===== config.mk =====
export PLATFORM = ihp-sg13g2
export DESIGN_NAME = counter_button_ctrl
export DESIGN_NICKNAME = d
export VERILOG_FILES = /design/src/rtl/counter_button_ctrl.sv
export SDC_FILE = /design/constraint.sdc
export NUM_CORES = 1
export LEC_CHECK = 0
export CAP_MARGIN = 10
export CORE_MARGIN = 20
export CORE_UTILIZATION = 43
export DETAILED_ROUTE_END_ITERATION = 6
export DONT_BUFFER_PORTS = 1
export PLACE_DENSITY = 0.7
export SLEW_MARGIN = 20
export SYNTH_ARGS = -nofsm -noshare
export SYNTH_HDL_FRONTEND = slang
export SYNTH_SLANG_ARGS = --single-unit

===== constraint.sdc =====
create_clock -name clk -period 1.7 [get_ports clk]
set_clock_uncertainty 0.15 [all_clocks]
set_input_delay 0.085 -clock clk [delete_from_list [all_inputs] [get_ports clk]]
set_output_delay 0.085 -clock clk [all_outputs]
set_load 0.005 [all_outputs]

===== src/rtl/counter_button_ctrl.sv =====
// ============================================================================
//  Module      : counter_button_ctrl
//  Description : Push-button front-end for the 4-bit up/down counter.
//                Synchronises, debounces and auto-repeats three buttons.
//  Revision    : 1.0  initial release
// ============================================================================
`default_nettype none

module counter_button_ctrl #(
    parameter int DEBOUNCE_CYCLES = 16,
    parameter int REPEAT_DELAY    = 64,
    parameter int REPEAT_PERIOD   = 16,
    parameter int VALUE_W         = 4
) (
    input  logic               clk,
    input  logic               reset,
    input  logic               btn_up,
    input  logic               btn_down,
    input  logic               btn_load,
    input  logic [VALUE_W-1:0] load_value,
    output logic               enable,
    output logic               up_down,
    output logic               set,
    output logic [VALUE_W-1:0] set_value
);

    localparam int c_DW   = $clog2(DEBOUNCE_CYCLES + 1);
    localparam int c_TMAX = (REPEAT_DELAY > REPEAT_PERIOD) ? REPEAT_DELAY : REPEAT_PERIOD;
    localparam int c_TW   = $clog2(c_TMAX + 1);

    localparam logic [c_DW-1:0] c_DB_LAST = c_DW'(DEBOUNCE_CYCLES - 1);
    localparam logic [c_DW-1:0] c_DB_ONE  = c_DW'(1);
    localparam logic [c_TW-1:0] c_DELAY   = c_TW'(REPEAT_DELAY);
    localparam logic [c_TW-1:0] c_PERIOD  = c_TW'(REPEAT_PERIOD);
    localparam logic [c_TW-1:0] c_T_ONE   = c_TW'(1);

    typedef enum logic [1:0] {
        S_IDLE   = 2'd0,
        S_HOLD   = 2'd1,
        S_REPEAT = 2'd2,
        S_LOCK   = 2'd3
    } state_t;

    // Bit order everywhere: 0 = up, 1 = down, 2 = load
    logic [2:0] w_raw;
    logic [2:0] r_sync1;
    logic [2:0] r_sync2;
    logic [2:0] w_deb;
    logic [2:0] r_deb_q;
    logic [2:0] w_rise;

    assign w_raw = {btn_load, btn_down, btn_up};

    always_ff @(posedge clk or posedge reset) begin
        if (reset) begin
            r_sync1 <= '0;
            r_sync2 <= '0;
            r_deb_q <= '0;
        end else begin
            r_sync1 <= w_raw;
            r_sync2 <= r_sync1;
            r_deb_q <= w_deb;
        end
    end

    generate
        for (genvar i = 0; i < 3; i++) begin : g_debounce
            logic [c_DW-1:0] r_cnt;
            logic            r_state;

            // Flip only after DEBOUNCE_CYCLES consecutive disagreeing samples
            always_ff @(posedge clk or posedge reset) begin
                if (reset) begin
                    r_cnt   <= '0;
                    r_state <= 1'b0;
                end else if (r_sync2[i] == r_state) begin
                    r_cnt <= '0;
                end else if (r_cnt == c_DB_LAST) begin
                    r_cnt   <= '0;
                    r_state <= r_sync2[i];
                end else begin
                    r_cnt <= r_cnt + c_DB_ONE;
                end
            end

            assign w_deb[i] = r_state;
        end
    endgenerate

    assign w_rise = w_deb & ~r_deb_q;

    state_t          r_state;
    logic [c_TW-1:0] r_timer;
    logic            w_held;
    logic            w_other;

    // up_down always names the direction currently being held
    assign w_held  = up_down ? w_deb[0] : w_deb[1];
    assign w_other = up_down ? w_deb[1] : w_deb[0];

    always_ff @(posedge clk or posedge reset) begin
        if (reset) begin
            r_state   <= S_IDLE;
            r_timer   <= '0;
            enable    <= 1'b0;
            up_down   <= 1'b1;
            set       <= 1'b0;
            set_value <= '0;
        end else begin
            enable <= 1'b0;
            set    <= 1'b0;
            case (r_state)
                S_IDLE: begin
                    if (w_rise[2]) begin
                        set       <= 1'b1;
                        set_value <= load_value;
                    end else if (w_rise[0] && w_rise[1]) begin
                        r_state <= S_LOCK;
                    end else if (w_rise[0] && !w_deb[1]) begin
                        enable  <= 1'b1;
                        up_down <= 1'b1;
                        r_timer <= c_DELAY;
                        r_state <= S_HOLD;
                    end else if (w_rise[1] && !w_deb[0]) begin
                        enable  <= 1'b1;
                        up_down <= 1'b0;
                        r_timer <= c_DELAY;
                        r_state <= S_HOLD;
                    end else if (w_rise[0] || w_rise[1]) begin
                        r_state <= S_LOCK;
                    end
                end
                S_HOLD, S_REPEAT: begin
                    if (w_rise[2]) begin
                        set       <= 1'b1;
                        set_value <= load_value;
                        r_state   <= S_LOCK;
                    end else if (w_other) begin
                        r_state <= S_LOCK;
                    end else if (!w_held) begin
                        r_state <= S_IDLE;
                    end else if (r_timer <= c_T_ONE) begin
                        enable  <= 1'b1;
                        r_timer <= c_PERIOD;
                        r_state <= S_REPEAT;
                    end else begin
                        r_timer <= r_timer - c_T_ONE;
                    end
                end
                S_LOCK: begin
                    if (!w_deb[0] && !w_deb[1]) begin
                        r_state <= S_IDLE;
                    end
                end
                default: r_state <= S_IDLE;
            endcase
        end
    end

endmodule

`default_nettype wire


==> metrics, run 1 <==
#FFs+latches synth=43; path class of the lowest-slack min-delay path=reg2reg; CP Buf/Inv Count=1; yosys warns=1; Iter 0 DRT Violations=45; post-CTS sizing=0; most used standard cell by instance count after synthesis=sg13g2_dfrbpq_1; total of max-cap violations=0; most instantiated flip-flop cell in the synthesis netlist=sg13g2_dfrbpq_1; I/O pin total=16; Num Clock Sinks=43; top cell type by total area after synthesis=sg13g2_dfrbpq_1; area enclosed by the die boundary=17100 um^2; Cell variety after synth=27; kind of end point of the critical path=flip-flop; result of the run=complete, no violations; routed length on Metal3=2.02 mm; die outline height=131 um; minimum setup slack after placement=0.318 ns; tap cells=0; Metal2 routed wirelength after detailed routing=2.68 mm; Vias=1305; IO Port Bufs=0; hold slack=0.0471 ns; proportion of layout cells with a drive suffix above 1=0.0755; post-route minimum period=1.41 ns; top area cells in the synthesized netlist=sg13g2_dfrbpq_1 (60%), sg13g2_nor2_1 (5.3%), sg13g2_mux2_1 (3.6%); Chip Width=131 um; routed wire length on Metal4=31 um; measured slew at the worst slew-check pin=0.310 ns; n_diodes=0; GRT Overall Usage=0.0432; Total Neg Setup Slack=0 ns; ranking of synthesized cells by instance count=sg13g2_dfrbpq_1 (43), sg13g2_nor2_1 (26), sg13g2_inv_1 (14), sg13g2_nand2_1 (14), sg13g2_o21ai_1 (13); Req. time, crit path=1.65 ns; vias in the first global route=1368; GRT Residual Overflow=0; cell at the root of the clock tree=sg13g2_buf_4; Max Fanout on Critical Path=7; # nets final=218; area fraction of the dominant cell type after synthesis=0.595; maximum number of pins on one net before global-route repair=9; Post-Route WL=4.73 mm; clock latency at the later pin of the worst-skew pair=0.23 ns; Post-Syn Instances=182; number of hold-slack violations in the final timing report=0; Bufs on Longest Clock Path=2; Pleak=267 nW; Pre-Repair DR Iteration Count=4; kind of start point of the critical path=flip-flop; global placement routability congestion=0.481; peak per-stage delay on the critical path=0.30 ns; min setup slack post-route=0.295 ns; Slew HR=0.876; Final period util=0.827; number of buffers created by CTS=9; slowest cell on the critical path=sg13g2_nor4_2; Power Density=557 nW/um^2; setup repair after global routing missed its margin=no; syn_area_per_cell=19.4 um^2; fin. max-slew vios=0; synthesized cell area=3540 um^2; Setup-failing EPs final=0; DP Wirelength=3.42 mm; signal arrival time at the worst endpoint=1.36 ns; global-route wire length before repair=8.16 mm; placeable core area=7850 um^2; remaining number of nets flagged by the antenna check after routing=0; clock slew at reported path FFs=0.05 ns; number of post-CTS setup repair buffers=0; maximum vdd drop=7.03 mV; syn nets=191; initial antenna violation count=0; number of remaining DRC errors=0; post-detailed-route wirelength per cell=22.3 um; # rows=23; number of max-fanout violations in the final report=0; CTS H-Tree Depth=3; Vias per Instance=6.16; total placed cells including tap cells=190; top sig layer=Metal4; maximum clock frequency=712 MHz; TritonCTS clock tree=done; ordered list of cells on the worst path=buf_1 > nor2b_2 > a22oi_1 > nor4_2 > a21oi_1 > o21ai_1; fill count=453; Starting Density=0.451; Area Growth Syn to Fin=8.66%; Crit path max-delay family=simple AND/OR/NAND/NOR gates; critical path type=reg2reg; share of the yosys chip area belonging to registers=0.595; final standard cell count with taps included and fillers excluded=212
==> path summary, 6_finish.rpt <==
kind	start	end	slack [ns]	cells after the start
min in group asynchronous	reset	r_sync2[2]	0.29	2
hold reg to reg	r_sync1[2]	r_sync2[2]	0.05	0
setup / recovery	g_debounce[0].r_state	r_timer[1]	0.29	6
max in group asynchronous	reset	r_timer[4]	0.61	4
setup reg to reg	g_debounce[0].r_state	r_timer[1]	0.29	6
hold / removal	r_sync1[2]	r_sync2[2]	0.05	0
==> cell usage in the layout, fill, tap and decap left out, drive strengths merged <==
| cell type | Yosys | final |
|---|---|---|
| a21o | 1 | 1 |
| or4 | 2 | 2 |
| nor2b | 7 | 7 |
| or2 | 2 | 2 |
| o21ai | 13 | 13 |
| nand3 | 5 | 5 |
| and2 | 3 | 3 |
| nor4 | 6 | 6 |
| a22oi | 3 | 3 |
| nor3 | 3 | 3 |
| nand2 | 14 | 14 |
| a21oi | 4 | 4 |
| dlygate4sd3 | 0 | 8 |
| mux2 | 8 | 8 |
| or3 | 1 | 1 |
| nor2 | 26 | 26 |
| inv | 14 | 19 |
| xnor2 | 7 | 7 |
| nand2b | 4 | 4 |
| a221oi | 4 | 4 |
| nand4 | 4 | 4 |
| buf | 2 | 19 |
| xor2 | 6 | 6 |
| dfrbpq | 43 | 43 |
==> registers in the layout (all words and copies together) (netlist names), 2 cells and up <==
signal              cells
r_state                 2
r_sync2                 3
set_value               4
r_timer                 7
r_sync1                 3
g_debounce.r_cnt       15
g_debounce.r_state      3
r_deb_q                 3
==> worst register-to-register path, stage delays in order, from the launching register on <==
cell and delay [ns]:
sg13g2_dfrbpq_1 0.21, sg13g2_buf_1 0.14, sg13g2_nor2b_2 0.10, sg13g2_a22oi_1 0.15, sg13g2_nor4_2 0.30, sg13g2_a21oi_1 0.14
sg13g2_o21ai_1 0.09
==> per-layer routing <==
metal,up-vias,GRT usage
Metal5,-,0
Metal4,0,0
Metal3,12,0.0654
Metal2,576,0.114
Metal1,717,-
==> layout make-up <==
cell class,instances,area (um^2),area share
Timing Repair Buffer,18,203,0.0528
Clock buffer,9,131,0.0340
Sequential cell,43,2110,0.548
Clock inverter,5,27.2,0.00708
Multi-Input combinational cell,123,1300,0.339
Inverter,14,76.2,0.0198
==> per-stage QoR <==
stage	area (um^2)	power, mW	util
2_1_floorplan	3540	1.67	-
3_3_place_gp	3560	1.72	0.454
3_5_place_dp	3560	1.72	0.454
4_1_cts	3850	2.16	0.490
5_1_grt	3850	2.24	0.490
6_report	3850	2.14	0.490
==> cell families (layout without fill, tap and decap cells) <==
kind of cell / count (synthesis) / count (layout) / share of synthesized area
xor gates and xnor gates: 13 / 13 / 0.0533
buffers and inverters: 16 / 46 / 0.0369
AOI/OAI and AO/OA: 25 / 25 / 0.0728
and+or+nand+nor: 77 / 77 / 0.200
DFF: 43 / 43 / 0.595
muxes: 8 / 8 / 0.0415
==> timing repair <==
item / CTS / global route
endpoints found under the hold margin: 9 / 0
hold buffers: 8 / 0
endpoints found under the setup margin: 0 / 0
==> power breakdown <==
| part | total, mW | switching, mW | internal [mW] |
|---|---|---|---|
| Sequential | 1.47 | 0.0432 | 1.42 |
| Clock | 0.426 | 0.222 | 0.203 |
| Combinational | 0.250 | 0.145 | 0.106 |
| Total | 2.14 | 0.410 | 1.73 |
No activity file was read; power rests on OpenSTA's default activity.
==> inputs of run 2 (changes only) <==
--- a/config.mk
+++ b/config.mk
@@ -10,7 +10,7 @@
 export CORE_UTILIZATION = 43
 export DETAILED_ROUTE_END_ITERATION = 6
 export DONT_BUFFER_PORTS = 1
-export PLACE_DENSITY = 0.7
+export PLACE_DENSITY = 0.72
 export SLEW_MARGIN = 20
 export SYNTH_ARGS = -nofsm -noshare
 export SYNTH_HDL_FRONTEND = slang
==> constraint.sdc (replaced) <==
create_clock -name clk -period 1.2 [get_ports clk]
set_clock_uncertainty 0.15 [all_clocks]
set_input_delay 0.06 -clock clk [delete_from_list [all_inputs] [get_ports clk]]
set_output_delay 0.06 -clock clk [all_outputs]
set_load 0.005 [all_outputs]
==> metrics, run 2 (synthesis gave the netlist of run 1 again) <==
result of the run=complete, but fails checks; violated checks=setup timing; Crit path max-delay family=simple AND/OR/NAND/NOR gates; Vias per Instance=5.69; Iter 0 DRT Violations=63; clock slew at reported path FFs=0.05 ns; min setup slack post-route=-0.00340 ns; Slew HR=0.889; measured slew at the worst slew-check pin=0.279 ns; maximum clock frequency=831 MHz; maximum number of pins on one net before global-route repair=9; total of max-cap violations=0; cell at the root of the clock tree=sg13g2_buf_4; Setup-failing EPs final=1; Pre-Repair DR Iteration Count=4; number of hold-slack violations in the final timing report=0; DP Wirelength=3.47 mm; path class of the lowest-slack min-delay path=reg2reg; fin. max-slew vios=0; I/O pin total=16; placeable core area=7850 um^2; IO Port Bufs=0; remaining number of nets flagged by the antenna check after routing=0; total placed cells including tap cells=214; Starting Density=0.451; Chip Width=131 um; Req. time, crit path=1.15 ns; critical path type=reg2reg; global placement routability congestion=0.491; register with the most flip-flops=g_debounce.r_cnt; post-route minimum period=1.20 ns; global-route wire length before repair=8.21 mm; slack of the worst reg-to-reg path=-0.003 ns; number of max-fanout violations in the final report=0; GRT Overall Usage=0.0428; maximum vdd drop=9.23 mV; minimum setup slack after placement=-0.0262 ns; most frequent standard cell in the layout excluding fill and tap cells=sg13g2_dfrbpq_1; clock latency at the later pin of the worst-skew pair=0.23 ns; number of buffers created by CTS=9; hold slack=0.0477 ns; TritonCTS clock tree=done; kind of start point of the critical path=flip-flop; initial antenna violation count=0; Bufs on Longest Clock Path=2; cell mode on critical path=sg13g2_buf_1; slowest cell on the critical path=sg13g2_or4_1; vias in the first global route=1454; proportion of layout cells with a drive suffix above 1=0.0954; largest registers=g_debounce.r_cnt: 15 flops, r_timer: 7 flops, set_value: 4 flops; CP Buf/Inv Count=2; ordered list of cells on the worst path=nor2b_2 > buf_1 > a221oi_1 > or4_1 > buf_1 > o21ai_1; flip-flop count of the largest register, all copies and words added=15; Num Clock Sinks=43; # nets final=245; tap cells=0; die outline height=131 um; peak per-stage delay on the critical path=0.24 ns; number of remaining DRC errors=0; Post-Route WL=4.76 mm; Power Density=763 nW/um^2; post-detailed-route wirelength per cell=19.7 um; Pleak=254 nW; signal arrival time at the worst endpoint=1.15 ns; setup repair after global routing missed its margin=yes; Max Fanout on Critical Path=4; CTS H-Tree Depth=3; Vias=1371; most frequent cells in the layout=sg13g2_dfrbpq_1 (41), sg13g2_buf_1 (36), sg13g2_nor2_1 (25), sg13g2_inv_1 (19), sg13g2_nand2_1 (14); area enclosed by the die boundary=17100 um^2; # rows=23; kind of end point of the critical path=flip-flop; Final period util=1.00; n_diodes=0; final standard cell count with taps included and fillers excluded=241; Area Growth Syn to Fin=15.2%; GRT Residual Overflow=0
==> run 2: area by class of cell <==
type | instances | area [um^2]
clock buffer | 11 | 145
fill | 444 | 3770
timing repair buffer | 45 | 405
clock inverter | 5 | 27.2
inverter | 14 | 76.2
sequential | 43 | 2110
multi-input combinational | 123 | 1310
==> run 2: layer usage <==
layer	vias up	track usage	wire (um)	part of all wire
Metal1	773	-	-	-
Metal2	576	0.112	2670	0.56
Metal3	22	0.0654	1950	0.41
Metal4	0	0	136	0.029
Metal5	-	0	0	0
==> run 2: timing repair <==
item                                    4_1_cts  5_1_grt
hold buffers                                  8        0
cloned                                        0        0
endpoints found under the hold margin         8        0
endpoints found under the setup margin       10       10
resized for setup                             2        2
pin swaps                                     5        4
setup buffers                                 3        1
==> run 2: worst paths after layout <==
check,depth (start not counted),to,start
max in group asynchronous,4,r_deb_q[2],reset
worst max register to register,6,r_timer[5],g_debounce[1].r_state
worst min-delay path,0,r_sync2[2],r_sync1[2]
worst min register to register,0,r_sync2[2],r_sync1[2]
min in group asynchronous,2,r_timer[0],reset
worst max-delay path,6,r_timer[5],g_debounce[1].r_state
==> run 2: through the flow <==
stage | instance area (um^2) | utilization | TNS (ns) | power, mW
final | 4080 | 0.520 | -0.00340 | 3.11
after global routing | 4080 | 0.520 | -0.491 | 3.23
after CTS | 4060 | 0.518 | -0.000560 | 3.12
after detailed placement | 3740 | 0.476 | -0.0839 | 2.47
after global placement | 3740 | 0.476 | -0.0222 | 2.47
after floorplan | 3540 | - | 0 | 2.36
==> run 2: report_power, final <==
group          internal, mW  total, mW  switching [mW]
Combinational         0.179      0.412           0.233
Sequential             2.02       2.08          0.0576
Clock                 0.306      0.622           0.315
Total                  2.50       3.11           0.606
==> run 2: worst register-to-register path, stage delays in order, from the launching register on <==
cell and delay (ns):
sg13g2_dfrbpq_2 0.20, sg13g2_nor2b_2 0.14, sg13g2_buf_1 0.09, sg13g2_a221oi_1 0.10
sg13g2_or4_1 0.24, sg13g2_buf_1 0.09, sg13g2_o21ai_1 0.07
==> inputs of run 3 (changes only) <==
--- a/config.mk
+++ b/config.mk
@@ -10,6 +10,7 @@
 export CORE_UTILIZATION = 43
 export DETAILED_ROUTE_END_ITERATION = 6
 export DONT_BUFFER_PORTS = 1
+export HOLD_SLACK_MARGIN = 0.06
 export PLACE_DENSITY = 0.72
 export SLEW_MARGIN = 20
 export SYNTH_ARGS = -nofsm -noshare
==> metrics, run 3 (synthesis gave the netlist of run 1 again) <==
result of the run=complete, but fails checks; violated checks=setup timing; switching fraction of total power=0.194; Num Clock Sinks=43; measured slew at the worst slew-check pin=0.279 ns; vias in the first global route=1470; flip-flop count of the largest register, all copies and words added=15; Pleak=250 nW; largest registers=g_debounce.r_cnt: 15 flops, r_timer: 7 flops, set_value: 4 flops; clock slew at reported path FFs=0.04 ns; register with the most flip-flops=g_debounce.r_cnt; post-layout total power=3.12 mW; # rows=23; share of power burned in registers=0.666; placeable core area=7850 um^2; routing usage on Metal4=0; number of buffers created by CTS=9; busiest layer in global routing=Metal2; Req. time, crit path=1.15 ns; Vias=1384; die outline height=131 um; global-route wire length before repair=8.27 mm; Post-Route WL=4.83 mm; fill count=438; GRT Residual Overflow=0; origin of the critical flop-to-flop path=g_debounce[1].r_state; maximum vdd drop=9.12 mV; post-detailed-route wirelength per cell=19.6 um; total placed cells including tap cells=214; critical path type=reg2reg; final standard cell count with taps included and fillers excluded=246; fin. max-slew vios=0; Metal2 track utilization from global routing=0.113; total of max-cap violations=0; initial antenna violation count=0; launch point of the worst hold path=r_sync1[1]; clock latency at the later pin of the worst-skew pair=0.23 ns; DP Wirelength=3.47 mm; Pre-Repair DR Iteration Count=4; Starting Density=0.451; area enclosed by the die boundary=17100 um^2; tap cells=0; n_diodes=0; post-route minimum period=1.21 ns; Chip Width=131 um; I/O pin total=16; TritonCTS clock tree=done; proportion of layout cells with a drive suffix above 1=0.0935; GRT Overall Usage=0.0431; Vias per Instance=5.63; maximum clock frequency=830 MHz; setup repair after global routing missed its margin=yes; Metal3 routing resource usage after global routing=0.0656; Iter 0 DRT Violations=64; Setup-failing EPs final=1; min setup slack post-route=-0.00530 ns; path class of the lowest-slack min-delay path=reg2reg; number of max-fanout violations in the final report=0; number of hold-slack violations in the final timing report=0; Clk pwr share=0.199; Bufs on Longest Clock Path=2; total internal power=2.51 mW; launch point of the critical path=g_debounce[1].r_state; kind of end point of the critical path=flip-flop; # nets final=250; Final period util=1.00; number of remaining DRC errors=0; maximum number of pins on one net before global-route repair=9; Power Density=750 nW/um^2; Slew HR=0.889; IO Port Bufs=0; most frequent cells in the layout=sg13g2_dfrbpq_1 (41), sg13g2_buf_1 (36), sg13g2_nor2_1 (25), sg13g2_inv_1 (19), sg13g2_nand2_1 (14); Max Fanout on Critical Path=4; signal arrival time at the worst endpoint=1.16 ns; most frequent standard cell in the layout excluding fill and tap cells=sg13g2_dfrbpq_1; cell at the root of the clock tree=sg13g2_buf_4; CTS H-Tree Depth=3; switching power of the nets=606 uW; share of total power in combinational logic=0.135; remaining number of nets flagged by the antenna check after routing=0; kind of start point of the critical path=flip-flop; global placement routability congestion=0.491; Area Growth Syn to Fin=17.5%
==> run 3: repair_timing <==
action | 4_1_cts | 5_1_grt
setup buffers | 3 | 1
hold buffers | 11 | 2
hold endpoints to repair | 12 | 2
endpoints found under the setup margin | 10 | 10
pin swaps | 5 | 4
resized for setup | 2 | 2
cloned | 0 | 0
==> run 3: per-stage QoR <==
| step | cell area [um^2] | setup TNS [ns] | hold WS (ns) | worst slack (ns) | util |
|---|---|---|---|---|---|
| 5_1_grt | 4160 | -0.491 | 0.0705 | -0.0836 | 0.530 |
| 2_1_floorplan | 3540 | 0 | -0.0578 | 0.00616 | - |
| 4_1_cts | 4110 | -0.000560 | 0.0620 | -0.000560 | 0.524 |
| 3_5_place_dp | 3740 | -0.0839 | -0.0576 | -0.0262 | 0.476 |
| 6_report | 4160 | -0.00530 | 0.0590 | -0.00530 | 0.530 |
| 3_3_place_gp | 3740 | -0.0222 | -0.0576 | -0.0117 | 0.476 |
==> run 3: worst paths after layout <==
path | endpoint | slack, ns | cells past startpoint
setup / recovery | r_timer[5] | -0.005 | 6
hold / removal | r_sync2[1] | 0.06 | 0
setup reg to reg | r_timer[5] | -0.005 | 6
hold reg to reg | r_sync2[1] | 0.06 | 0
max in group asynchronous | r_deb_q[2] | 0.26 | 4
min in group asynchronous | r_timer[0] | 0.32 | 2
==> run 3: critical path, cell delays in order, from the launching register on <==
cell and delay, ns:
sg13g2_dfrbpq_2 0.20, sg13g2_nor2b_2 0.14, sg13g2_buf_1 0.09, sg13g2_a221oi_1 0.10
sg13g2_or4_1 0.24, sg13g2_buf_1 0.09, sg13g2_o21ai_1 0.07
==> run 3: routing by layer <==
layer / wire length (um) / up-vias
Metal1: - / 784
Metal2: 2720 / 579
Metal3: 1980 / 21
Metal4: 123 / 0
Metal5: 0 / -
==> run 3: area by class of cell <==
class | count | area, um^2 | area share
clock inverters | 5 | 27.2 | 0.00654
inverters | 14 | 76.2 | 0.0183
clock buffers | 11 | 145 | 0.0349
flip-flops and latches | 43 | 2110 | 0.507
multi-input cells | 123 | 1310 | 0.316
repair buffers | 50 | 486 | 0.117
==> run 3: power groups by stage <==
stage          logic (mW)  registers (mW)  clock network (mW)
2_1_floorplan       0.285            2.07                   0
3_3_place_gp        0.373            2.10                   0
3_5_place_dp        0.370            2.10                   0
4_1_cts             0.397            2.07               0.651
5_1_grt             0.465            2.08               0.698
6_report            0.422            2.08               0.620
